<file path="config.mk">
export PLATFORM = asap7
export DESIGN_NAME = pcg_stream_gen_flat
export DESIGN_NICKNAME = d
export VERILOG_FILES = /design/src/rtl/pcg_stream_gen_if.sv /design/src/rtl/pcg_stream_gen.sv /design/src/flat_wrapper.sv
export SDC_FILE = /design/constraint.sdc
export NUM_CORES = 1
export LEC_CHECK = 0
export BUFFER_PORTS_ARGS = -buffer_cell BUFx2_ASAP7_75t_R
export CORE_MARGIN = 1
export CORE_UTILIZATION = 34
export CORNER = TC
export CTS_CLUSTER_DIAMETER = 30
export DETAILED_ROUTE_END_ITERATION = 10
export PLACE_DENSITY = 0.61
export SETUP_SLACK_MARGIN = 40.0
export SYNTH_ARGS = -nofsm -noshare
export SYNTH_HDL_FRONTEND = slang
export SYNTH_SLANG_ARGS = --single-unit
</file>
<file path="constraint.sdc">
# times in ps, capacitances in fF
create_clock -name clk -period 1712 [get_ports clk]
set_clock_uncertainty 20 [all_clocks]
set_input_delay 256.8 -clock clk [delete_from_list [all_inputs] [get_ports clk]]
set_output_delay 256.8 -clock clk [all_outputs]
set_load 0.5 [all_outputs]
</file>
<file path="src/rtl/pcg_stream_gen_if.sv">
// Handshake bundle for pcg_stream_gen: generator controls in, random words out
// under valid/ready.
interface pcg_stream_gen_if #(
   parameter int STATE_W = 16,
   parameter int OUT_W   = 8
);
   logic               enable;
   logic [STATE_W-2:0] stream;
   logic               seed_valid;
   logic [STATE_W-1:0] seed;
   logic               out_valid;
   logic               out_ready;
   logic [OUT_W-1:0]   out_data;

   modport master (
      output enable, stream, seed_valid, seed, out_ready,
      input  out_valid, out_data
   );

   modport slave (
      input  enable, stream, seed_valid, seed, out_ready,
      output out_valid, out_data
   );
endinterface

</file>
<file path="src/rtl/pcg_stream_gen.sv">
// Parametrised PCG XSH-RR generator: LCG state, xorshift stage and rotate stage,
// all advancing together under a valid/ready output handshake.
module pcg_stream_gen #(
   parameter int                 STATE_W    = 16,
   parameter int                 OUT_W      = 8,
   parameter logic [STATE_W-1:0] MULT       = STATE_W'(16'h5851),
   parameter logic [STATE_W-1:0] RESET_SEED = '0
) (
   input  logic             clk,
   input  logic             rst,
   pcg_stream_gen_if.slave  bus
);

   localparam int ROT_W = $clog2(OUT_W);
   localparam int XS    = (OUT_W + ROT_W) / 2;
   localparam int SH    = STATE_W - OUT_W - ROT_W;

   function automatic logic [STATE_W-1:0] lcg_next(input logic [STATE_W-1:0] s,
                                                   input logic [STATE_W-1:0] inc);
      return s * MULT + inc;
   endfunction

   // Rotate via a doubled word so a zero rotation never needs a shift by OUT_W.
   function automatic logic [OUT_W-1:0] rotr(input logic [OUT_W-1:0] x,
                                             input logic [ROT_W-1:0] r);
      return OUT_W'({x, x} >> r);
   endfunction

   logic [STATE_W-1:0] state_p0_q, state_p0_d;
   logic [OUT_W-1:0]   xs_p1_q, xs_p1_d;
   logic [ROT_W-1:0]   rot_p1_q, rot_p1_d;
   logic               vld_p1_q, vld_p1_d;
   logic [OUT_W-1:0]   data_p2_q, data_p2_d;
   logic               vld_p2_q, vld_p2_d;
   logic               adv;
   logic [STATE_W-1:0] inc;

   always_comb begin
      adv        = ~vld_p2_q | bus.out_ready;
      inc        = {bus.stream, 1'b1};
      state_p0_d = state_p0_q;
      xs_p1_d    = xs_p1_q;
      rot_p1_d   = rot_p1_q;
      vld_p1_d   = vld_p1_q;
      data_p2_d  = data_p2_q;
      vld_p2_d   = vld_p2_q;

      // p0: LCG state; a seed load wins over a normal advance
      if (bus.seed_valid) begin
         state_p0_d = bus.seed;
      end else if (bus.enable && adv) begin
         state_p0_d = lcg_next(state_p0_q, inc);
      end

      // p1: xorshift of the pre-update state; a seed discards the word here
      if (adv) begin
         xs_p1_d  = OUT_W'(((state_p0_q >> XS) ^ state_p0_q) >> SH);
         rot_p1_d = state_p0_q[STATE_W-1 -: ROT_W];
      end
      if (bus.seed_valid) begin
         vld_p1_d = 1'b0;
      end else if (adv) begin
         vld_p1_d = bus.enable;
      end

      // p2: rotate; a stalled word survives a seed until it is accepted
      if (adv) begin
         data_p2_d = rotr(xs_p1_q, rot_p1_q);
         vld_p2_d  = vld_p1_q & ~bus.seed_valid;
      end
   end

   always_ff @(posedge clk) begin
      if (rst) begin
         state_p0_q <= RESET_SEED;
         xs_p1_q    <= '0;
         rot_p1_q   <= '0;
         vld_p1_q   <= 1'b0;
         data_p2_q  <= '0;
         vld_p2_q   <= 1'b0;
      end else begin
         state_p0_q <= state_p0_d;
         xs_p1_q    <= xs_p1_d;
         rot_p1_q   <= rot_p1_d;
         vld_p1_q   <= vld_p1_d;
         data_p2_q  <= data_p2_d;
         vld_p2_q   <= vld_p2_d;
      end
   end

   assign bus.out_valid = vld_p2_q;
   assign bus.out_data  = data_p2_q;

endmodule

</file>
<file path="src/flat_wrapper.sv">
// flat-port wrapper written by rule: the top's interface ports become plain ports
module pcg_stream_gen_flat 
#(
   parameter int                 STATE_W    = 16,
   parameter int                 OUT_W      = 8,
   parameter logic [STATE_W-1:0] MULT       = STATE_W'(16'h5851),
   parameter logic [STATE_W-1:0] RESET_SEED = '0
)
  (clk, rst, bus_enable, bus_stream, bus_seed_valid, bus_seed, bus_out_ready, bus_out_valid, bus_out_data);
  pcg_stream_gen_if #(.STATE_W(STATE_W), .OUT_W(OUT_W)) bus_i ();
  input  logic clk;
  input  logic rst;
  input wire logic [$bits(bus_i.enable)-1:0] bus_enable;
  input wire logic [$bits(bus_i.stream)-1:0] bus_stream;
  input wire logic [$bits(bus_i.seed_valid)-1:0] bus_seed_valid;
  input wire logic [$bits(bus_i.seed)-1:0] bus_seed;
  input wire logic [$bits(bus_i.out_ready)-1:0] bus_out_ready;
  output wire logic [$bits(bus_i.out_valid)-1:0] bus_out_valid;
  output wire logic [$bits(bus_i.out_data)-1:0] bus_out_data;
  assign bus_i.enable = bus_enable;
  assign bus_i.stream = bus_stream;
  assign bus_i.seed_valid = bus_seed_valid;
  assign bus_i.seed = bus_seed;
  assign bus_i.out_ready = bus_out_ready;
  assign bus_out_valid = bus_i.out_valid;
  assign bus_out_data = bus_i.out_data;
  pcg_stream_gen #(.STATE_W(STATE_W), .OUT_W(OUT_W), .MULT(MULT), .RESET_SEED(RESET_SEED)) u_core (.clk(clk), .rst(rst), .bus(bus_i));
endmodule
</file>
==> results of run 1 <==
[routing by layer]
layer  routed length [um]  up-vias  part of all wire, %  global-route usage (%)
M7                      0        -                    0                       0
M4                     78       23                  6.4                    1.42
M3                    628      169                   52                    13.3
M5                     26        0                  2.1                    1.04
M2                    479     2276                   39                    13.8
M1                      -     1582                    -                       -
M6                      0        0                    0                       0
[power breakdown]
part / switching, W / leakage, nW / internal [W]
Combinational: 0.000101 / 44.2 / 0.000125
Clock: 0.00000995 / 2.75 / 0.0000227
Sequential: 0.0000115 / 8.34 / 0.0000368
Total: 0.000123 / 55.2 / 0.000184
[worst reg2reg max path, stage delays in order, from the launching register on]
cell	delay, ps
DFFHQNx1	118
XNOR2x2	68
XOR2x2	40
FAx1	60
FAx1	70
FAx1	122
OA22x2	58
AO21x1	28
MAJx2	31
OAI21x1	9
MAJx2	25
AO21x1	21
XNOR2x1	24
OA21x2	22
OA21x2	21
[state kept, by name, summed over array words and instances, names as in the netlist]
register and count:
u_core.vld_p1_q 1, u_core.xs_p1_q 8, u_core.bus.out_data 8, u_core.rot_p1_q 3
u_core.state_p0_q 16, u_core.bus.out_valid 1
[cells in the final DEF, fill, tap and decap left out, drive strengths merged, types with 4 or more instances in the layout]
cell type  instances
OR2               27
XNOR2             75
AO22               4
MAJ               13
NOR2              29
XOR2              19
OR3               10
OA21              21
AND2              39
AOI21             10
NAND2             35
BUF               52
AO21              23
INV               48
OAI21              4
OA31               5
DFFHQN            37
OA211             25
FA                24
[per-stage QoR]
step	instance area (sq um)	std cells	util [%]	total power, W
after floorplan	62.9	498	-	0.000258
final	68.6	621	37.5	0.000307
after global routing	68.6	621	37.5	0.000320
after global placement	66.8	613	36.5	0.000275
after detailed placement	66.8	613	36.5	0.000276
after CTS	68.6	621	37.5	0.000308
[worst paths after layout]
path,end,cells after the start,start
worst max-delay path,u_core.state_p0_q[12]$_SDFFE_PP0P_,13,bus_stream[6]
worst min-delay path,u_core.bus.out_data[7]$_SDFFE_PP0P_,2,u_core.bus.out_data[7]$_SDFFE_PP0P_
worst max register to register,u_core.state_p0_q[15]$_SDFFE_PP0P_,14,u_core.state_p0_q[0]$_SDFFE_PP0P_
worst min register to register,u_core.bus.out_data[7]$_SDFFE_PP0P_,2,u_core.bus.out_data[7]$_SDFFE_PP0P_
[logic make-up after synthesis]
| kind of cell | Yosys count | share of synthesized area, % |
|---|---|---|
| AO/OA/AOI/OAI | 106 | 20.1 |
| XOR/XNOR | 94 | 24.3 |
| adder cells (fa/ha/maj) | 37 | 10.5 |
| buffers and inverters | 77 | 6.88 |
| flip-flops | 37 | 17.2 |
| AND/OR/NAND/NOR | 147 | 21.0 |
[area by class of cell]
class | instances | share of cell area, %
multi-input combinational | 384 | 69.6
timing repair buffer | 44 | 4.67
sequential | 37 | 15.7
inverter | 48 | 3.06
clock buffer | 8 | 2.66
tap | 100 | 4.25
==> flow_metrics.tcl, run 1 <==
set metrics [dict create \
    drt-initial-drc-count 101 \
    path_class "in -> reg" \
    grt_pass1_vias 3977 \
    drt-vias-per-instance 6.52 \
    cp_slowest_cell "FAx1" \
    diodes 0 \
    ys_seq_area_share_pct 17.2 \
    clk_latency_ps 58 \
    status "finished, final reports clean" \
    syn_inst 498 \
    finalSetupViolations 0 \
    cap_violations 0 \
    grt_pass1_wl_mm 1.94 \
    synth.distinct_cells 38 \
    gp_congestion 0.554 \
    io_buffers 44 \
    grt_max_degree 33 \
    ff_latch_area_sq_um 10.8 \
    synthTopCellsByCount "61 x XNOR2x2, 48 x INVx1, 37 x AND2x2, 37 x DFFHQNx1, 35 x NAND2x1" \
    pin_count 45 \
    p_per_area_nw_per_um2 4480 \
    groute.usage.overall_pct 6.14 \
    syn_area_sq_um 62.9 \
    setup_tns_ps 0 \
    grt_setup_unrepaired "no" \
    core-area_sq_um 183 \
    dr_total_vias 4050 \
    die_w_um 15.6 \
    totalWireLength_mm 1.21 \
    finalWorstSetupSlack_ps 951 \
    critPathMostFrequentCell "FAx1" \
    synth_top_area_share_pct 17.2 \
    worstPathArrival_ps 796 \
    crit_fanout 6 \
    worstPathRequired_ps 1747 \
    dp_hpwl_um 985 \
    hold_viol 0 \
    worstSetupStartpointType "input pin" \
    critPathMaxStageDelay_ps 115 \
    die_h_um 15.6 \
    async_flop_share_pct 0 \
    cts_tree "done" \
    cts_buffer_depth 2 \
    synth_seq_cells 37 \
    synth.most_common_cell "XNOR2x2" \
    path_delay_family "adder cells" \
    rrSetupSlack_ps 964 \
    numCtsBuffers 5 \
    leakagePower_nw 55.2 \
    synth_top_area_cell "DFFHQNx1" \
    start_util_pct 34.4 \
    hold_path_class "reg -> reg" \
    htree_levels 2 \
    drive_above_1_share_pct 51.8 \
    syn_to_final_growth_pct 9.09 \
    endpoint_kind "flop" \
    path_cells "BUFx2 > XNOR2x2 > FAx1 > FAx1 > INVx1 > FAx1 > MAJx2 > MAJx2 > OA21x2 > XNOR2x2 > OR2x2 > OA211x2 > OA21x2" \
    die_area_sq_um 243 \
    worstMarginPinSlew_ps 165 \
    grt_overflow 0 \
    cts_resized 0 \
    pre_cts_ws_ps 893 \
    hold_ws_ps 50.6 \
    slew_violations 0 \
    clkTransAtPathRegs_ps 25 \
    period_share_pct 44.4 \
    layout.nets 580 \
    post-route-min-period_ps 761 \
    dr.pass1.iters 4 \
    max-slew-margin-rel_pct 48.3 \
    max-vdd-ir-drop_uv 1100 \
    multi_input_area_sq_um 47.8 \
    routedWlPerCell_um 1.95 \
    ant_nets 0 \
    route.detailed.drc 0 \
    synthesis.nets 558 \
    syn_avg_cell_area_sq_um 0.126 \
    fill_cells 874 \
    synth.area.top_cells "DFFHQNx1 17%, XNOR2x2 16%, FAx1 7.8%, AND2x2 5.1%, NAND2x1 4.9%" \
    clock.fmax_mhz 1310 \
    ys.flop_type "DFFHQNx1" \
    ctsHoldBuffers 0 \
    cts_setup_buffers 0 \
    ys_warn_count 1 \
    cts_sinks 37 \
    cts-root-buf "BUFx4" \
    placementRows 50 \
    critPathBufInv 2 \
]
(Power assumes the default switching activity.)
==> run 2: changes to the inputs <==
clock period = 800 ps   (was 1712 ps; I/O delays follow)
==> run 2 against run 1 <==
- register-to-register slack worse by 890 ps
- critical endpoint unchanged
- worst setup slack got worse by 880 ps
- hold slack worse by 0.31 ps
- largest cell class unchanged
- sequential power rose by 110%
- wire length is 0.58% higher
- utilization shrank 0.34 points
- non-clock buffer count rose by 3
- via count increased by 1.1%
- die area unchanged
- power increased by 110%
- combinational power is 120% higher
- global-route usage is 0.084 points higher
==> flow_metrics.tcl, run 2 (synthesis gave the netlist of run 1 again) <==
set metrics [dict create \
    route.detailed.drc 0 \
    dr.pass1.iters 4 \
    drt-initial-drc-count 107 \
    cp_slowest_cell "FAx1" \
    leakagePower_nw 54.1 \
    diodes 0 \
    top_layer_used "M5" \
    drive_above_1_share_pct 52.1 \
    mostFrequentLayoutCells "61 x XNOR2x2, 48 x INVx1, 44 x BUFx2" \
    total_power_w 0.000632 \
    fin_area_sq_um 68.0 \
    hold_path_class "reg -> reg" \
    final_util_pct 37.2 \
    cts_buffer_depth 2 \
    largest_reg_flops 16 \
    routed-wl-m3_um 617 \
    worstMarginPinSlew_ps 173 \
    critPathMaxStageDelay_ps 114 \
    gp_congestion 0.588 \
    crit_fanout 10 \
    cts-root-buf "BUFx4" \
    syn_to_final_growth_pct 8.09 \
    finalSetupViolations 0 \
    ctsHoldBuffers 0 \
    grt_pass1_vias 3925 \
    worstPathArrival_ps 764 \
    post-route-min-period_ps 727 \
    totalWireLength_mm 1.22 \
    layout_commonest_cell "XNOR2x2" \
    grt_max_degree 33 \
    max-vdd-ir-drop_uv 2340 \
    cts_sinks 37 \
    cap_violations 0 \
    clk_latency_ps 57 \
    dp_hpwl_mm 1.01 \
    slew_violations 0 \
    wl_m4_um 86 \
    routedWlPerCell_um 1.96 \
    die_w_um 15.6 \
    worstPathRequired_ps 836 \
    setup_tns_ps 0 \
    p_per_area_nw_per_um2 9290 \
    period_share_pct 90.9 \
    die_area_sq_um 243 \
    wirelength_m2_um 487 \
    regMostFlops "u_core.state_p0_q" \
    hold_viol 0 \
    placementRows 50 \
    path_cells "XNOR2x2 > XNOR2x2 > XNOR2x2 > FAx1 > FAx1 > INVx1 > FAx1 > MAJx2 > MAJx2 > OA21x2 > XNOR2x2 > OR2x2 > OA211x2 > OA21x2" \
    max-slew-margin-rel_pct 46.1 \
    start_util_pct 34.4 \
    drt-vias-per-instance 6.56 \
    worstSetupStartpointType "flop" \
    cts_tree "done" \
    numCtsBuffers 5 \
    groute.usage.overall_pct 6.22 \
    layout.nets 583 \
    clock.fmax_mhz 1370 \
    cts_resized 0 \
    grt_pass1_wl_mm 1.95 \
    htree_levels 2 \
    pin_count 45 \
    grt_overflow 0 \
    core-area_sq_um 183 \
    die_h_um 15.6 \
    post_dp_cell_area_sq_um 67.1 \
    ant_nets 0 \
    path_class "reg -> reg" \
    critPathMostFrequentCell "XNOR2x2" \
    status "finished, final reports clean" \
    cts_setup_buffers 0 \
    grt_setup_unrepaired "no" \
    endpoint_kind "flop" \
    io_buffers 44 \
    dr_total_vias 4093 \
    clkTransAtPathRegs_ps 24 \
]
==> run 2: stage by stage <==
step                      hold WS, ps  setup WS (ps)  std cells
after CTS                        49.9           72.6        624
after global placement           49.9           73.8        616
after floorplan                  47.8            121        498
final                            50.2           72.5        624
after global routing             53.5           41.4        624
after detailed placement         49.2           69.7        616
==> run 2: cell type report <==
class,count,area (sq um)
Fill cell,875,115
Multi-Input combinational cell,384,47.8
Clock inverter,1,0.102
Tap cell,100,2.92
Inverter,48,2.10
Timing Repair Buffer,47,3.47
Clock buffer,7,0.831
Sequential cell,37,10.8
==> run 2: worst paths after layout <==
kind                                                          start                                  end  slack (ps)  depth (start not counted)
worst min-delay path            u_core.bus.out_data[7]$_SDFFE_PP0P_  u_core.bus.out_data[7]$_SDFFE_PP0P_          50                          2
worst max-delay path              u_core.state_p0_q[7]$_SDFFE_PP0P_   u_core.state_p0_q[12]$_SDFFE_PP0P_          73                         14
worst max register to register    u_core.state_p0_q[7]$_SDFFE_PP0P_   u_core.state_p0_q[12]$_SDFFE_PP0P_          73                         14
worst min register to register  u_core.bus.out_data[7]$_SDFFE_PP0P_  u_core.bus.out_data[7]$_SDFFE_PP0P_          50                          2
==> run 2: routing by layer <==
metal,global-route usage [%],up-vias
M5,1.27,0
M7,0,-
M1,-,1596
M3,13.3,176
M4,1.66,28
M2,13.8,2293
M6,0,0
==> run 2: worst max-delay path: cells and delay by family (launching register included) <==
| family | cells | cell delay (ps) |
|---|---|---|
| fa+ha+maj | 5 | 287 |
| xor+xnor | 4 | 146 |
| flops | 1 | 97 |
| compound gates | 3 | 87 |
| buf+inv | 1 | 65 |
| simple gates | 1 | 22 |
==> run 2: power breakdown <==
part | internal, W | switching (W) | total [W] | leakage [nW]
Sequential | 0.0000787 | 0.0000220 | 0.000101 | 8.34
Combinational | 0.000268 | 0.000223 | 0.000490 | 44.6
Clock | 0.0000196 | 0.0000209 | 0.0000406 | 1.17
Total | 0.000366 | 0.000265 | 0.000632 | 54.1
==> run 3: changes to the inputs <==
CORE_UTILIZATION = 45   (was 34)
PLACE_DENSITY = 0.73   (was 0.61)
==> run 3 against run 2 <==
- power increased by 2.0%
- final area hardly changed
- sequential share of layout area hardly changed
- non-clock buffer count did not move
- count of clock-buffer cells in the layout grew 1
- via count down 0.49%
- utilization up 13 points
- die area decreased by 22%
- cell count fell by 2.2%
- flip-flop and latch count stayed put
- clock power is 33% higher
- sequential power about the same
==> flow_metrics.tcl, run 3 (synthesis gave the netlist of run 1 again) <==
set metrics [dict create \
    status "finished, final reports clean" \
    core-area_sq_um 137 \
    leakagePower_nw 54.8 \
    hold_path_class "reg -> reg" \
    regMostFlops "u_core.state_p0_q" \
    io_buffers 44 \
    gp_congestion 0.554 \
    dr.pass1.iters 4 \
    die_area_sq_um 191 \
    setup_tns_ps 0 \
    ctsHoldBuffers 0 \
    grt_pass1_wl_mm 1.85 \
    multi_input_area_sq_um 47.8 \
    worstPathArrival_ps 764 \
    hold_viol 0 \
    placementRows 43 \
    layout.nets 583 \
    numCtsBuffers 5 \
    start_util_pct 46.0 \
    fill_cells 689 \
    max-slew-margin-rel_pct 48.6 \
    grt_pass1_vias 3938 \
    routedWlPerCell_um 1.88 \
    cts_resized 0 \
    ff_latch_area_sq_um 10.8 \
    cap_violations 0 \
    period_share_pct 91.4 \
    post-route-min-period_ps 731 \
    grt_overflow 0 \
    dp_hpwl_um 952 \
    totalWireLength_mm 1.15 \
    top_layer_used "M5" \
    grt_setup_unrepaired "no" \
    endpoint_kind "flop" \
    diodes 0 \
    p_per_area_nw_per_um2 9480 \
    worstMarginPinSlew_ps 165 \
    cts_setup_buffers 0 \
    ant_nets 0 \
    clk_latency_ps 56 \
    slew_violations 0 \
    path_class "reg -> reg" \
    max-vdd-ir-drop_uv 2710 \
    drt-initial-drc-count 56 \
    cts_buffer_depth 2 \
    route.detailed.drc 0 \
    grt_max_degree 33 \
    finalSetupViolations 0 \
    pin_count 45 \
    clock.fmax_mhz 1370 \
    stdcell_count 610 \
    drt-vias-per-instance 6.68 \
    die_h_um 13.8 \
    routed-wl-m3_um 611 \
    die_w_um 13.8 \
    crit_fanout 10 \
    layout_commonest_cell "XNOR2x2" \
    drive_above_1_share_pct 52.1 \
    syn_to_final_growth_pct 8.11 \
    wl_m4_um 91 \
    htree_levels 2 \
    cts-root-buf "BUFx4" \
    cts_tree "done" \
    clkTransAtPathRegs_ps 24 \
    worstPathRequired_ps 833 \
    cts_sinks 37 \
    groute.usage.overall_pct 7.43 \
    dr_total_vias 4073 \
    mostFrequentLayoutCells "61 x XNOR2x2, 48 x INVx1, 44 x BUFx2" \
    worstSetupStartpointType "flop" \
    largest_reg_flops 16 \
    final_util_pct 49.8 \
    wirelength_m2_um 410 \
    dp.cells 602 \
]
[run 3: cell count changes in the layout (fill, tap and decap cells not counted)]
cell,delta
INVx5,-1
BUFx24,+1
BUFx10,+1
BUFx4f,-1
[run 3: area by class of cell]
type / count / share of cell area (%)
multi-input combinational: 384 / 70.3
sequential: 37 / 15.9
timing repair buffer: 47 / 5.10
tap: 86 / 3.69
inverter: 48 / 3.09
clock buffer: 8 / 1.99
[run 3: metal layers]
layer / GRT usage (%) / up-vias
M7: 0 / -
M6: 0 / 0
M5: 1.63 / 0
M4: 1.48 / 30
M3: 16.8 / 191
M2: 15.7 / 2263
M1: - / 1589
[run 3: report_power, final]
part	internal (W)	switching, W	leakage (nW)
clock network	0.0000341	0.0000197	1.93
logic	0.000268	0.000222	44.6
registers	0.0000787	0.0000218	8.34
[run 3: worst paths after layout]
kind | from | endpoint | slack (ps) | cells after the start
worst max-delay path | u_core.state_p0_q[7]$_SDFFE_PP0P_ | u_core.state_p0_q[12]$_SDFFE_PP0P_ | 69 | 14
worst max register to register | u_core.state_p0_q[7]$_SDFFE_PP0P_ | u_core.state_p0_q[12]$_SDFFE_PP0P_ | 69 | 14
worst min register to register | u_core.bus.out_data[7]$_SDFFE_PP0P_ | u_core.bus.out_data[7]$_SDFFE_PP0P_ | 49 | 2
worst min-delay path | u_core.bus.out_data[7]$_SDFFE_PP0P_ | u_core.bus.out_data[7]$_SDFFE_PP0P_ | 49 | 2
[run 3: through the flow]
step                power (W)  hold slack, ps  setup WS, ps  instance area (sq um)
floorplan            0.000553            47.8           121                   62.9
global placement     0.000588            49.8          90.6                   66.6
detailed placement   0.000592            49.8          75.3                   66.6
CTS                  0.000645            49.8          69.5                   68.0
global route         0.000668            52.1          42.1                   68.0
finish               0.000645            49.5          69.1                   68.0
[run 3: worst max-delay path: stages (launching register included)]
cell and delay [ps]:
DFFHQNx1 98, XNOR2x2 52, XNOR2x2 32, XNOR2x2 38, FAx1 62, FAx1 115
INVx1 63, FAx1 43, MAJx2 38, MAJx2 30, OA21x2 25, XNOR2x2 25
OR2x2 22, OA211x2 36, OA21x2 25
